--- config.mk ---
export PLATFORM = ihp-sg13g2
export DESIGN_NAME = stack_controller
export DESIGN_NICKNAME = d
export VERILOG_FILES = /design/src/rtl/stack_controller.sv
export SDC_FILE = /design/constraint.sdc
export NUM_CORES = 1
export LEC_CHECK = 0
export BUFFER_PORTS_ARGS = -buffer_cell sg13g2_buf_2
export CAP_MARGIN = 20
export CORE_MARGIN = 20
export CORE_UTILIZATION = 55
export DETAILED_ROUTE_END_ITERATION = 7
export GPL_ROUTABILITY_DRIVEN = 0
export GPL_TIMING_DRIVEN = 0
export PLACE_DENSITY = 0.95
export RECOVER_POWER = 100
export SLEW_MARGIN = 10
export SYNTH_ARGS = -nofsm -noshare
export SYNTH_HDL_FRONTEND = slang
export SYNTH_SLANG_ARGS = --single-unit
--- constraint.sdc ---
create_clock -name clk -period 3.95 [get_ports clk]
set_input_delay 0.395 -clock clk [delete_from_list [all_inputs] [get_ports clk]]
set_output_delay 0.395 -clock clk [all_outputs]
set_load 0.01 [all_outputs]
--- src/rtl/stack_controller.sv ---
// stack_controller: push/pop/peek command FSM driving an external stack memory.
module stack_controller #(
  parameter int REG_BITS = 32,
  parameter int DEPTH    = 64
) (
  input  logic                clk,
  input  logic                reset_n,
  input  logic                cmd_valid,
  input  logic [1:0]          cmd_op,
  input  logic [REG_BITS-1:0] cmd_data,
  output logic                cmd_ready,
  output logic                resp_valid,
  output logic [REG_BITS-1:0] resp_data,
  output logic                resp_err,
  output logic [REG_BITS-1:0] SP,
  output logic [1:0]          StackWriteSrc,
  output logic [REG_BITS-1:0] write_data,
  input  logic [REG_BITS-1:0] read2,
  output logic                full,
  output logic                empty
);
  typedef enum logic [1:0] {IDLE, WRITE, RD_WAIT, RESP} state_t;
  state_t              state_q;
  logic [REG_BITS-1:0] sp_q, wdata_q, rdata_q;
  logic [1:0]          wsrc_q;
  logic                rvalid_q, rerr_q, pop_q, err_q;
  assign full          = sp_q == REG_BITS'(DEPTH);
  assign empty         = sp_q == '0;
  assign cmd_ready     = state_q == IDLE;
  assign resp_valid    = rvalid_q;
  assign resp_data     = rdata_q;
  assign resp_err      = rerr_q;
  assign SP            = sp_q;
  assign StackWriteSrc = wsrc_q;
  assign write_data    = wdata_q;
  always_ff @(posedge clk or negedge reset_n) begin
    if (!reset_n) begin
      state_q  <= IDLE;
      sp_q     <= '0;
      wdata_q  <= '0;
      rdata_q  <= '0;
      wsrc_q   <= 2'b00;
      rvalid_q <= 1'b0;
      rerr_q   <= 1'b0;
      pop_q    <= 1'b0;
      err_q    <= 1'b0;
    end else begin
      rvalid_q <= 1'b0;
      case (state_q)
        IDLE: if (cmd_valid) begin
          pop_q <= cmd_op == 2'b01;
          err_q <= 1'b0;
          if (cmd_op == 2'b00 && !full) begin
            wdata_q <= cmd_data;
            wsrc_q  <= 2'b01;
            state_q <= WRITE;
          end else if ((cmd_op == 2'b01 || cmd_op == 2'b10) && !empty) begin
            state_q <= RD_WAIT;
          end else begin
            // rejected commands still travel through RESP to keep a 2-cycle latency
            err_q   <= 1'b1;
            state_q <= RESP;
          end
        end
        WRITE: begin
          wsrc_q   <= 2'b00;
          sp_q     <= sp_q + REG_BITS'(1);
          rvalid_q <= 1'b1;
          rerr_q   <= 1'b0;
          state_q  <= IDLE;
        end
        RD_WAIT: state_q <= RESP;
        RESP: begin
          rvalid_q <= 1'b1;
          rerr_q   <= err_q;
          if (!err_q) begin
            rdata_q <= read2;
            if (pop_q) sp_q <= sp_q - REG_BITS'(1);
          end
          state_q <= IDLE;
        end
      endcase
    end
  end
endmodule

==> impl_metrics.csv, run 1 <==
group,metric,value,unit
sta,fmax,0.447,GHz
synthesis,avgSynthCellArea,20.1,µm²
final_layout,mostFrequentLayoutCells,"buf_1, dfrbpq_1, buf_2",
pwr,p_int,0.00304,W
synthesis,yosys.cell_types.count,36,
pwr,switchingPower,0.00122,W
synthesis,synth_area,0.00954,mm²
worst_setup_path,crit_path_end_kind,"flop",
sta,finalHoldViolCount,0,
sta,max-slew-margin-rel,0.838,
final_layout,diodes,0,
synthesis,yosysWarningCount,1,
floorplanning,start_util,0.564,
sta,maxSlewViolCount,0,
routing,ant_nets,0,
pwr,switching_share,0.286,
sta,drv_fanout,1,
clocking,cts_buffer_depth,2,
routing,wl_metal4,1210,µm
clocking,post_cts_resized,0,
synthesis,syn-num-nets,543,
routing,routed-wl-metal3,9940,µm
global_routing,grt.metal4_usage,0.00313,
final_layout,final_common_cell,"buf_1",
clocking,clkTransAtPathRegs,0.04,ns
clocking,cts_inserted_buffers,17,
global_routing,overflow,0,
clocking,clock_latency,0.34,ns
sta,setup_viol,0,
floorplanning,ios,172,
place,portBuffers,170,
global_routing,use_metal3,0.156,
sta,setup_tns,0,ns
clocking,postCtsSetupBuffers,0,
worst_setup_path,crit_fanout,8,
routing,via_per_inst,6.57,
routing,drt_iter0_markers,350,
place,dp_hpwl,18100,µm
sta,min_period,2.24,ns
run_status,status,"finished with violations",
routing,wl_metal2,11600,µm
worst_setup_path,worstSetupStartpointType,"flop",
pwr,ir_drop,6.72,mV
pwr,p_leak,413,nW
global_routing,grt_first_pass_wirelength,33700,µm
worst_setup_path,crit_type,"reg2reg",
floorplanning,dieArea,0.0295,mm²
final_layout,fin_nets,766,
floorplanning,die-width,172,µm
clocking,cts.sinks,103,
pwr,power_frac_seq,0.528,
synthesis,synth_cells,474,
routing,drc,0,
clocking,cts_max_level,4,
pwr,pwr-share-comb,0.337,
floorplanning,core_area,0.0169,mm²
pwr,power_density,371,mW/mm²
run,cap_violations,0,
clocking,tritoncts,"built",
final_layout,final_layout_size_suffix_gt1_frac,0.152,
worst_setup_path,cp.arrival,2.46,ns
global_routing,antenna_found_initial,0,
final_layout,fin_util,0.680,
sta,worst_pin_slew,0.406,ns
clocking,cts_root_buf,"buf_4",
routing,num_vias,4623,
floorplanning,tapCellCount,0,
final_layout,area_growth,20.5,%
global_routing,grt_max_degree,17,
synthesis,synth-seq-area-share,0.529,
sta,rsz0062_at_grt,"false",
run_status,violations,"max-fanout violations",
clocking,ctsHoldBuffers,0,
floorplanning,die_y,172,µm
floorplanning,rows,34,
routing,wl,22800,µm
global_routing,busiest_layer,"Metal2",
routing,drt-pass1-iter-count,5,
sta,post-route-period-util,0.566,
sta,skew,0.00959,ns
routing,wl_per_cell,32.3,µm
worst_setup_path,cp_data_required_time,4.17,ns
global_routing,metal2_usage,0.261,
synthesis,ys_ff_latch,103,
global_routing,grtUsageTotal,0.102,
global_routing,grt_pass1_vias,4573,
worst_hold_path,hp-class,"reg2reg",
pwr,pwr-share-clk,0.135,
critical path, stage by stage (launching register included):
cell and delay (ns):
dfrbpq_1 0.18, buf_1 0.14, nor4_1 0.39, nand4_1 0.18, nor3_1 0.27, a21oi_1 0.19
nand2_1 0.15, buf_1 0.15, buf_1 0.24, mux2_1 0.22
sequential cells by signal (all words and copies together) (netlist names):
signal,flops
pop_q,1
resp_data,32
StackWriteSrc,1
state_q,2
resp_valid,1
resp_err,1
err_q,1
write_data,32
SP,32
final cells by class:
cell class | instances | area [µm²]
Buffer | 45 | 515
Clock buffer | 17 | 392
Clock inverter | 9 | 49.0
Fill cell | 813 | 5410
Inverter | 15 | 81.6
Multi-Input combinational cell | 310 | 3800
Sequential cell | 103 | 5050
Tie cell | 1 | 7.26
Timing Repair Buffer | 204 | 1600
power groups by stage:
stage / Combinational [W] / Sequential [W] / Clock (W)
floorplan: 0.000785 / 0.00233 / 0
global route: 0.00155 / 0.00229 / 0.000620
detailed placement: 0.00152 / 0.00227 / 0
finish: 0.00143 / 0.00225 / 0.000576
CTS: 0.00154 / 0.00226 / 0.000583
global placement: 0.00145 / 0.00224 / 0
per-stage QoR:
step	total power [W]	cells	hold WS (ns)	setup slack, ns	instance area (µm²)
after detailed placement	0.00379	678	0.211	2.08	11300
after global routing	0.00446	704	0.202	1.50	11500
after CTS	0.00439	704	0.221	1.90	11800
after floorplan	0.00312	474	0.195	2.52	9540
after global placement	0.00369	644	0.198	2.10	11100
final	0.00426	704	0.212	1.71	11500
cells in the mapped netlist:
library cell | count | area [µm²]
buf_4 | 14 | 203
or4_1 | 1 | 14.5
dfrbpq_1 | 103 | 5050
nand2_2 | 1 | 10.9
tielo | 1 | 7.26
or3_1 | 4 | 50.8
nand4_1 | 20 | 218
a221oi_1 | 2 | 29.0
nand3b_1 | 4 | 50.8
nor3_2 | 1 | 16.3
and3_1 | 6 | 76.2
nand3_1 | 17 | 154
nor2_1 | 20 | 145
a21oi_2 | 1 | 14.5
inv_1 | 15 | 81.6
nor2b_1 | 6 | 54.4
nor4_1 | 10 | 109
buf_1 | 19 | 138
o21ai_1 | 15 | 136
nand2b_1 | 2 | 18.1
nor4_2 | 3 | 65.3
and4_1 | 12 | 174
nor3_1 | 16 | 145
a22oi_1 | 8 | 86.8
and4_2 | 1 | 16.3
or2_1 | 5 | 45.4
and2_1 | 15 | 136
a21o_2 | 1 | 14.5
mux2_1 | 70 | 1270
xor2_1 | 13 | 189
xnor2_1 | 21 | 305
a21oi_1 | 17 | 154
buf_8 | 6 | 142
buf_16 | 1 | 45.4
nand2_1 | 18 | 131
buf_2 | 5 | 45.4
kinds of logic (layout without fill, tap and decap cells):
group,count (synthesis),after routing,synth area share
and+or+nand+nor,162,162,0.171
DFF,103,103,0.529
other,1,1,0.000761
AOI/OAI and AO/OA,44,44,0.0456
muxes,70,70,0.133
buffers and inverters,60,290,0.0687
xor gates and xnor gates,34,34,0.0517
routing by layer:
metal / part of all wire / vias up
Metal1: - / 2196
Metal2: 0.51 / 2198
Metal4: 0.053 / 5
Metal3: 0.44 / 224
Metal5: 0.0011 / -
worst paths after layout:
kind	to	cells after the start	slack (ns)	startpoint
min in group asynchronous	resp_data[0]$_DFFE_PN0P_	2	0.46	reset_n
max	write_data[28]$_DFFE_PN0P_	9	1.71	SP[18]$_DFFE_PN0P_
max in group asynchronous	resp_data[18]$_DFFE_PN0P_	4	2.90	reset_n
max reg2reg	write_data[28]$_DFFE_PN0P_	9	1.71	SP[18]$_DFFE_PN0P_
min	resp_valid$_DFF_PN0_	0	0.21	state_q[0]$_DFFE_PN0P_
min reg2reg	resp_valid$_DFF_PN0_	0	0.21	state_q[0]$_DFFE_PN0P_
No activity file was read; power rests on OpenSTA's default activity.
==> run 2: changes to the inputs <==
- CORE_UTILIZATION: 55 -> 48
- PLACE_DENSITY: 0.95 -> 0.9
- clock period: 3.95 -> 1.8 ns (I/O delays scaled with it)
==> run 2 against run 1 <==
Net effect:
- global-route usage fell by 1.2 points
- clock skew fell by 0.0048 ns
- critical path depth is 5 higher
- utilization decreased by 4.7 points
- combinational power increased by 130%
- critical endpoint is now err_q$_DFFE_PN0P_
- critical path type unchanged
- final cell count rose by 2.6%
- sequential power is 120% higher
- worst setup slack lost 1.6 ns
- largest cell class unchanged
- the run still ends with max-fanout violations unresolved
- first-iteration DRC count fell by 13%
- clock-buffer cell count is the same
- fmax grew 29%
- via count decreased by 0.91%
==> impl_metrics.csv, run 2 (synthesis gave the netlist of run 1 again) <==
group,metric,value,unit
final_layout,area_growth,27.0,%
routing,drc,0,
pwr,p_int,0.00742,W
global_routing,grt_max_degree,17,
worst_setup_path,worstSetupStartpointType,"flop",
routing,wl_metal2,11500,µm
routing,drt_iter0_markers,304,
global_routing,overflow,0,
sta,finalHoldViolCount,0,
sta,setup_ws,0.0675,ns
final_layout,final_layout_size_suffix_gt1_frac,0.181,
clocking,clock_latency,0.29,ns
final_layout,final_common_cell,"buf_1",
clocking,ctsHoldBuffers,0,
worst_setup_path,crit_start,"SP[26]$_DFFE_PN0P_",
final_layout,mostFrequentLayoutCells,"buf_1, dfrbpq_1, buf_2",
worst_setup_path,cp.arrival,1.89,ns
clocking,cts_max_level,4,
worst_setup_path,crit_fanout,8,
pwr,pwr-share-clk,0.201,
run_status,status,"finished with violations",
clocking,cts.sinks,103,
pwr,power_frac_seq,0.482,
sta,max-slew-margin-rel,0.879,
sta,post-route-period-util,0.962,
pwr,pwr-share-comb,0.317,
place,dp_hpwl,18100,µm
sta,whs,0.0776,ns
routing,via_per_inst,6.34,
global_routing,grt_pass1_vias,4505,
global_routing,grtUsageTotal,0.0902,
floorplanning,start_util,0.498,
pwr,switchingPower,0.00281,W
sta,drv_fanout,1,
worst_setup_path,timing.rr.end,"err_q$_DFFE_PN0P_",
sta,worst_pin_slew,0.304,ns
worst_setup_path,crit_path_end_kind,"flop",
sta,maxSlewViolCount,0,
routing,highest_layer,"Metal4",
routing,drt-pass1-iter-count,4,
final_layout,fillers,957,
routing,wl_metal4,810,µm
final_layout,diodes,0,
floorplanning,ios,172,
clocking,cts_inserted_buffers,17,
pwr,power_density,844,mW/mm²
routing,num_vias,4581,
pwr,switching_share,0.275,
run_status,violations,"max-fanout violations",
routing,wl,23000,µm
worst_setup_path,ff2ff_setup_slack,0.07,ns
worst_hold_path,hold_depth,2,
worst_setup_path,cp_data_required_time,1.96,ns
clocking,clkTransAtPathRegs,0.03,ns
place,place_area,0.0113,mm²
floorplanning,dieArea,0.0327,mm²
floorplanning,die_y,181,µm
routing,wl_per_cell,31.9,µm
global_routing,grt_first_pass_wirelength,33700,µm
clocking,tritoncts,"built",
worst_hold_path,hp-class,"in2reg",
worst_setup_path,crit_type,"reg2reg",
routing,routed-wl-metal3,10700,µm
floorplanning,rows,36,
worst_setup_path,reg2reg_from,"SP[26]$_DFFE_PN0P_",
pwr,p_leak,527,nW
final_layout,fin_nets,784,
sta,skew,0.00483,ns
sta,setup_viol,0,
sta,fmax,0.577,GHz
clocking,cts_root_buf,"buf_8",
run,cap_violations,0,
final_layout,final_area,0.0121,mm²
place,portBuffers,170,
floorplanning,core_area,0.0191,mm²
sta,min_period,1.73,ns
worst_hold_path,holdPathEnd,"write_data[8]$_DFFE_PN0P_",
clocking,cts_buffer_depth,2,
place,dp_slack,-0.0739,ns
floorplanning,tapCellCount,0,
pwr,ir_drop,7.72,mV
worst_setup_path,worst_r2r_path_depth,14,
worst_hold_path,worstHoldStart,"cmd_data[8]",
routing,ant_nets,0,
floorplanning,die-width,181,µm
global_routing,antenna_found_initial,0,
[run 2: cell types whose count changed in the layout (fill, tap and decap cells not counted), sizes merged]
cell,previous run,this run
buf,265,284
dlygate4sd2,1,0
[run 2: layout make-up]
cell class	count	area (µm²)	share of cell area
sequential	103	5050	0.416
multi-input combinational	310	3850	0.318
timing repair buffer	223	1770	0.146
clock buffer	17	749	0.0618
buffer	44	566	0.0467
inverter	15	81.6	0.00674
clock inverter	9	49.0	0.00404
tie	1	7.26	0.000599
[run 2: repair_timing]
action / in CTS / in global routing
endpoints found under the setup margin: 28 / 35
pin swaps: 1 / 6
gates resized for setup: 5 / 7
setup buffers: 1 / 17
[run 2: worst max path at each step]
stage                                           end  slack (ns)  cells after the start
final                             err_q$_DFFE_PN0P_        0.07                     14
after global routing              err_q$_DFFE_PN0P_       -0.03                     13
after CTS                 write_data[3]$_DFFE_PN0P_        0.01                     10
after detailed placement  write_data[3]$_DFFE_PN0P_       -0.07                      9
after global placement    resp_data[11]$_DFFE_PN0P_        0.15                      1
after floorplan           write_data[0]$_DFFE_PN0P_        0.37                      9
[run 2: per-layer routing]
layer   track usage  vias to the layer above
Metal2        0.219                     2179
Metal4     0.000273                        0
Metal3        0.149                      162
Metal1            -                     2240
Metal5            0                        -
[run 2: power groups by stage]
stage / registers (W) / clock network (W) / logic [W]
2_1_floorplan: 0.00511 / 0 / 0.00172
5_1_grt: 0.00502 / 0.00216 / 0.00348
3_5_place_dp: 0.00498 / 0 / 0.00333
4_1_cts: 0.00496 / 0.00208 / 0.00340
3_3_place_gp: 0.00492 / 0 / 0.00320
6_report: 0.00493 / 0.00205 / 0.00325
[run 2: worst max-delay path: stages, from the launching register on]
cell	delay, ns
dfrbpq_1	0.17
buf_1	0.07
buf_2	0.12
nor4_1	0.17
nand3b_1	0.19
nor3_2	0.20
buf_1	0.11
buf_1	0.07
buf_1	0.07
buf_1	0.07
buf_1	0.06
buf_1	0.07
buf_1	0.08
a22oi_1	0.06
a21oi_1	0.10
[run 2: metrics by stage]
stage / utilization / power (W) / TNS, ns / cells
2_1_floorplan: - / 0.00684 / 0 / 474
3_3_place_gp: 0.579 / 0.00812 / 0 / 644
3_5_place_dp: 0.592 / 0.00831 / -1.48 / 679
4_1_cts: 0.635 / 0.0104 / 0 / 706
5_1_grt: 0.633 / 0.0107 / -0.0905 / 722
6_report: 0.633 / 0.0102 / 0 / 722
==> run 3: changes to the inputs <==
- ABC_AREA: unset -> 1
- PLACE_DENSITY: 0.9 -> 0.89
- REMOVE_ABC_BUFFERS: unset -> 1
==> run 3 against run 2 <==
Net effect:
- the run ends with max-fanout violations, negative setup slack unresolved
- cell area rose by 5.2%
- synthesized cell count rose by 12%
- worst hold slack barely moved
- combinational power rose by 54%
- area after synthesis rose by 1.2%
- critical path depth rose by 7
- global-route usage rose by 0.38 points
- final cell count rose by 14%
- die area rose by 0.95%
- largest power group unchanged
- highest routed layer is now Metal5
==> impl_metrics.csv, run 3 <==
group,metric,value,unit
global_routing,overflow,0,
final_layout,fin_nets,887,
worst_setup_path,crit_top_cell,"o21ai_1",
pwr,power_density,957,mW/mm²
global_routing,antenna_found_initial,0,
worst_setup_path,cp_data_required_time,1.97,ns
sta,max-slew-margin-rel,0.898,
worst_setup_path,slowest_delay,0.19,ns
floorplanning,tapCellCount,0,
clocking,cts.sinks,103,
clocking,tritoncts,"built",
synthesis,synth_cells,530,
global_routing,grt_max_degree,17,
final_layout,diodes,0,
run_status,violations,"max-fanout violations, negative setup slack",
floorplanning,die_y,182,µm
clocking,cts_inserted_buffers,17,
floorplanning,die-width,182,µm
sta,finalHoldViolCount,0,
worst_hold_path,hold_depth,2,
place,dp.cells,727,
clocking,cts_buffer_depth,2,
global_routing,grt_pass1_vias,5031,
place,dp_hpwl,17500,µm
worst_setup_path,crit_type,"reg2reg",
clocking,clock_latency,0.29,ns
floorplanning,rows,36,
sta,drv_fanout,1,
routing,ant_nets,0,
global_routing,grtUsageTotal,0.0940,
worst_hold_path,hp-class,"in2reg",
synthesis,synth_area,0.00965,mm²
routing,via_per_inst,5.79,
floorplanning,ios,172,
sta,min_period,2.21,ns
worst_setup_path,worstSetupStartpointType,"flop",
sta,fmax,0.452,GHz
run,cap_violations,0,
clocking,clkTransAtPathRegs,0.03,ns
synthesis,synth-seq-area-share,0.523,
synthesis,ys_ff_latch,103,
sta,setup_ws,-0.414,ns
worst_setup_path,crit_fanout,7,
final_layout,final_layout_size_suffix_gt1_frac,0.219,
synthesis,yosys.cell_types.count,29,
run_status,status,"finished with violations",
place,portBuffers,170,
global_routing,grt_first_pass_wirelength,35700,µm
clocking,cts_max_level,4,
clocking,cts_root_buf,"buf_8",
worst_setup_path,worst_r2r_path_depth,21,
final_layout,fin_cells,825,
synthesis,synth_top_cell_by_area,"dfrbpq_1",
synthesis,yosys-top-cells-area,"dfrbpq_1, mux2_1, xnor2_1, nor2_1, o21ai_1",
worst_setup_path,crit_path_cell_trace,"nand2_2 -> buf_8 -> buf_1 -> buf_8 -> xnor2_1 -> nand2_2 -> buf_1 -> o21ai_1 -> nand3_1 -> o21ai_1 -> nand3_1 -> o21ai_1 -> nand3_1 -> o21ai_1 -> nand3_1 -> o21ai_1 -> nand2_2 -> nand2_2 -> buf_1 -> xnor2_1 -> a21oi_1",
sta,setup_tns,-7.90,ns
floorplanning,core_area,0.0193,mm²
routing,wl_per_cell,27.8,µm
floorplanning,start_util,0.501,
routing,num_vias,4779,
sta,worst_pin_slew,0.257,ns
sta,setup_viol,46,
synthesis,synth_common_cells,"dfrbpq_1, mux2_1, nor2_1, xnor2_1, inv_1",
final_layout,final_common_cell,"buf_1",
sta,post-route-period-util,1.23,
worst_setup_path,cp.arrival,2.38,ns
sta,skew,0.00635,ns
routing,drt_iter0_markers,322,
synthesis,synth.top_cell.area_share,0.523,
routing,drc,0,
sta,maxSlewViolCount,0,
routing,drt-pass1-iter-count,4,
floorplanning,dieArea,0.0331,mm²
synthesis,yosysWarningCount,1,
final_layout,area_growth,32.0,%
worst_setup_path,critPathSlowestCell,"dfrbpq_2",
synthesis,synth.most_common_cell,"dfrbpq_1",
sta,whs,0.0773,ns
worst_setup_path,crit_path_end_kind,"flop",
synthesis,avgSynthCellArea,18.2,µm²
pwr,ir_drop,14.3,mV
pwr,p_leak,507,nW
sta,rsz0062_at_grt,"true",
routing,wl,22900,µm
final_layout,mostFrequentLayoutCells,"buf_1, dfrbpq_1, buf_2",
place,dp_slack,-0.953,ns
synthesis,synth-main-ff-cell,"dfrbpq_1",
## run 3: cell count changes after synthesis, sizes merged, moves of 11 or more
cell,change
xnor2,+28
inv,+27
buf,-23
a21oi,+11
nand4,-18
and4,-13
nor2,+34
nor3,-11
nand2,+47
o21ai,+19
## run 3: repair_timing
item,4_1_cts,5_1_grt
hold buffers,0,0
endpoints found under the setup margin,61,60
hold endpoints to repair,0,0
setup buffers,145,26
resized for setup,46,27
pin swaps,17,13
## run 3: cell type report
class,instances,area [µm²]
fillers,938,6520
flip-flops and latches,103,5050
multi-input cells,362,4170
repair buffers,291,2480
clock buffers,17,749
inverters,42,234
clock inverters,9,49.0
tie cells,1,7.26
## run 3: layer usage
metal,track usage,wire length (µm),up-vias
Metal1,-,-,2409
Metal2,0.255,12900,2211
Metal3,0.130,9100,156
Metal4,0.00689,907,3
Metal5,0,34,-
## run 3: cells by family (layout without fill, tap and decap cells)
| logic type | after synthesis | in the layout | synth area share |
|---|---|---|---|
| and+or+nand+nor | 177 | 177 | 0.157 |
| buffers and inverters | 64 | 359 | 0.0528 |
| xor gates and xnor gates | 54 | 54 | 0.0812 |
| other | 1 | 1 | 0.000752 |
| DFF | 103 | 103 | 0.523 |
| muxes | 64 | 64 | 0.120 |
| AOI/OAI and AO/OA | 67 | 67 | 0.0654 |
## run 3: critical path, delay by kind of cell (launching register included)
kind,cells,cell delay (ns)
and+or+nand+nor,8,0.75
buffers and inverters,5,0.46
AOI/OAI and AO/OA,6,0.45
xor gates and xnor gates,2,0.25
DFF,1,0.19
## run 3: final timing paths
kind | start | to | slack (ns)
worst max-delay path | state_q[0]$_DFFE_PN0P_ | SP[24]$_DFFE_PN0P_ | -0.41
worst min-delay path | read2[31] | resp_data[31]$_DFFE_PN0P_ | 0.08
worst max register to register | state_q[0]$_DFFE_PN0P_ | SP[24]$_DFFE_PN0P_ | -0.41
worst min register to register | resp_err$_DFFE_PN0P_ | resp_err$_DFFE_PN0P_ | 0.30
max in group asynchronous | reset_n | SP[18]$_DFFE_PN0P_ | 0.89
min in group asynchronous | reset_n | SP[8]$_DFFE_PN0P_ | 0.29
## run 3: metrics by stage
stage / power [W] / cell area (µm²) / utilization
after floorplan: 0.00794 / 9380 / -
after global placement: 0.00938 / 10900 / 0.567
after detailed placement: 0.00962 / 11300 / 0.585
after CTS: 0.0123 / 13000 / 0.676
after global routing: 0.0130 / 12700 / 0.661
final: 0.0122 / 12700 / 0.661
## run 3: power breakdown
group          total, W  internal (W)  switching [W]
registers       0.00519       0.00468       0.000519
logic           0.00499       0.00231        0.00268
clock network   0.00201       0.00134       0.000670
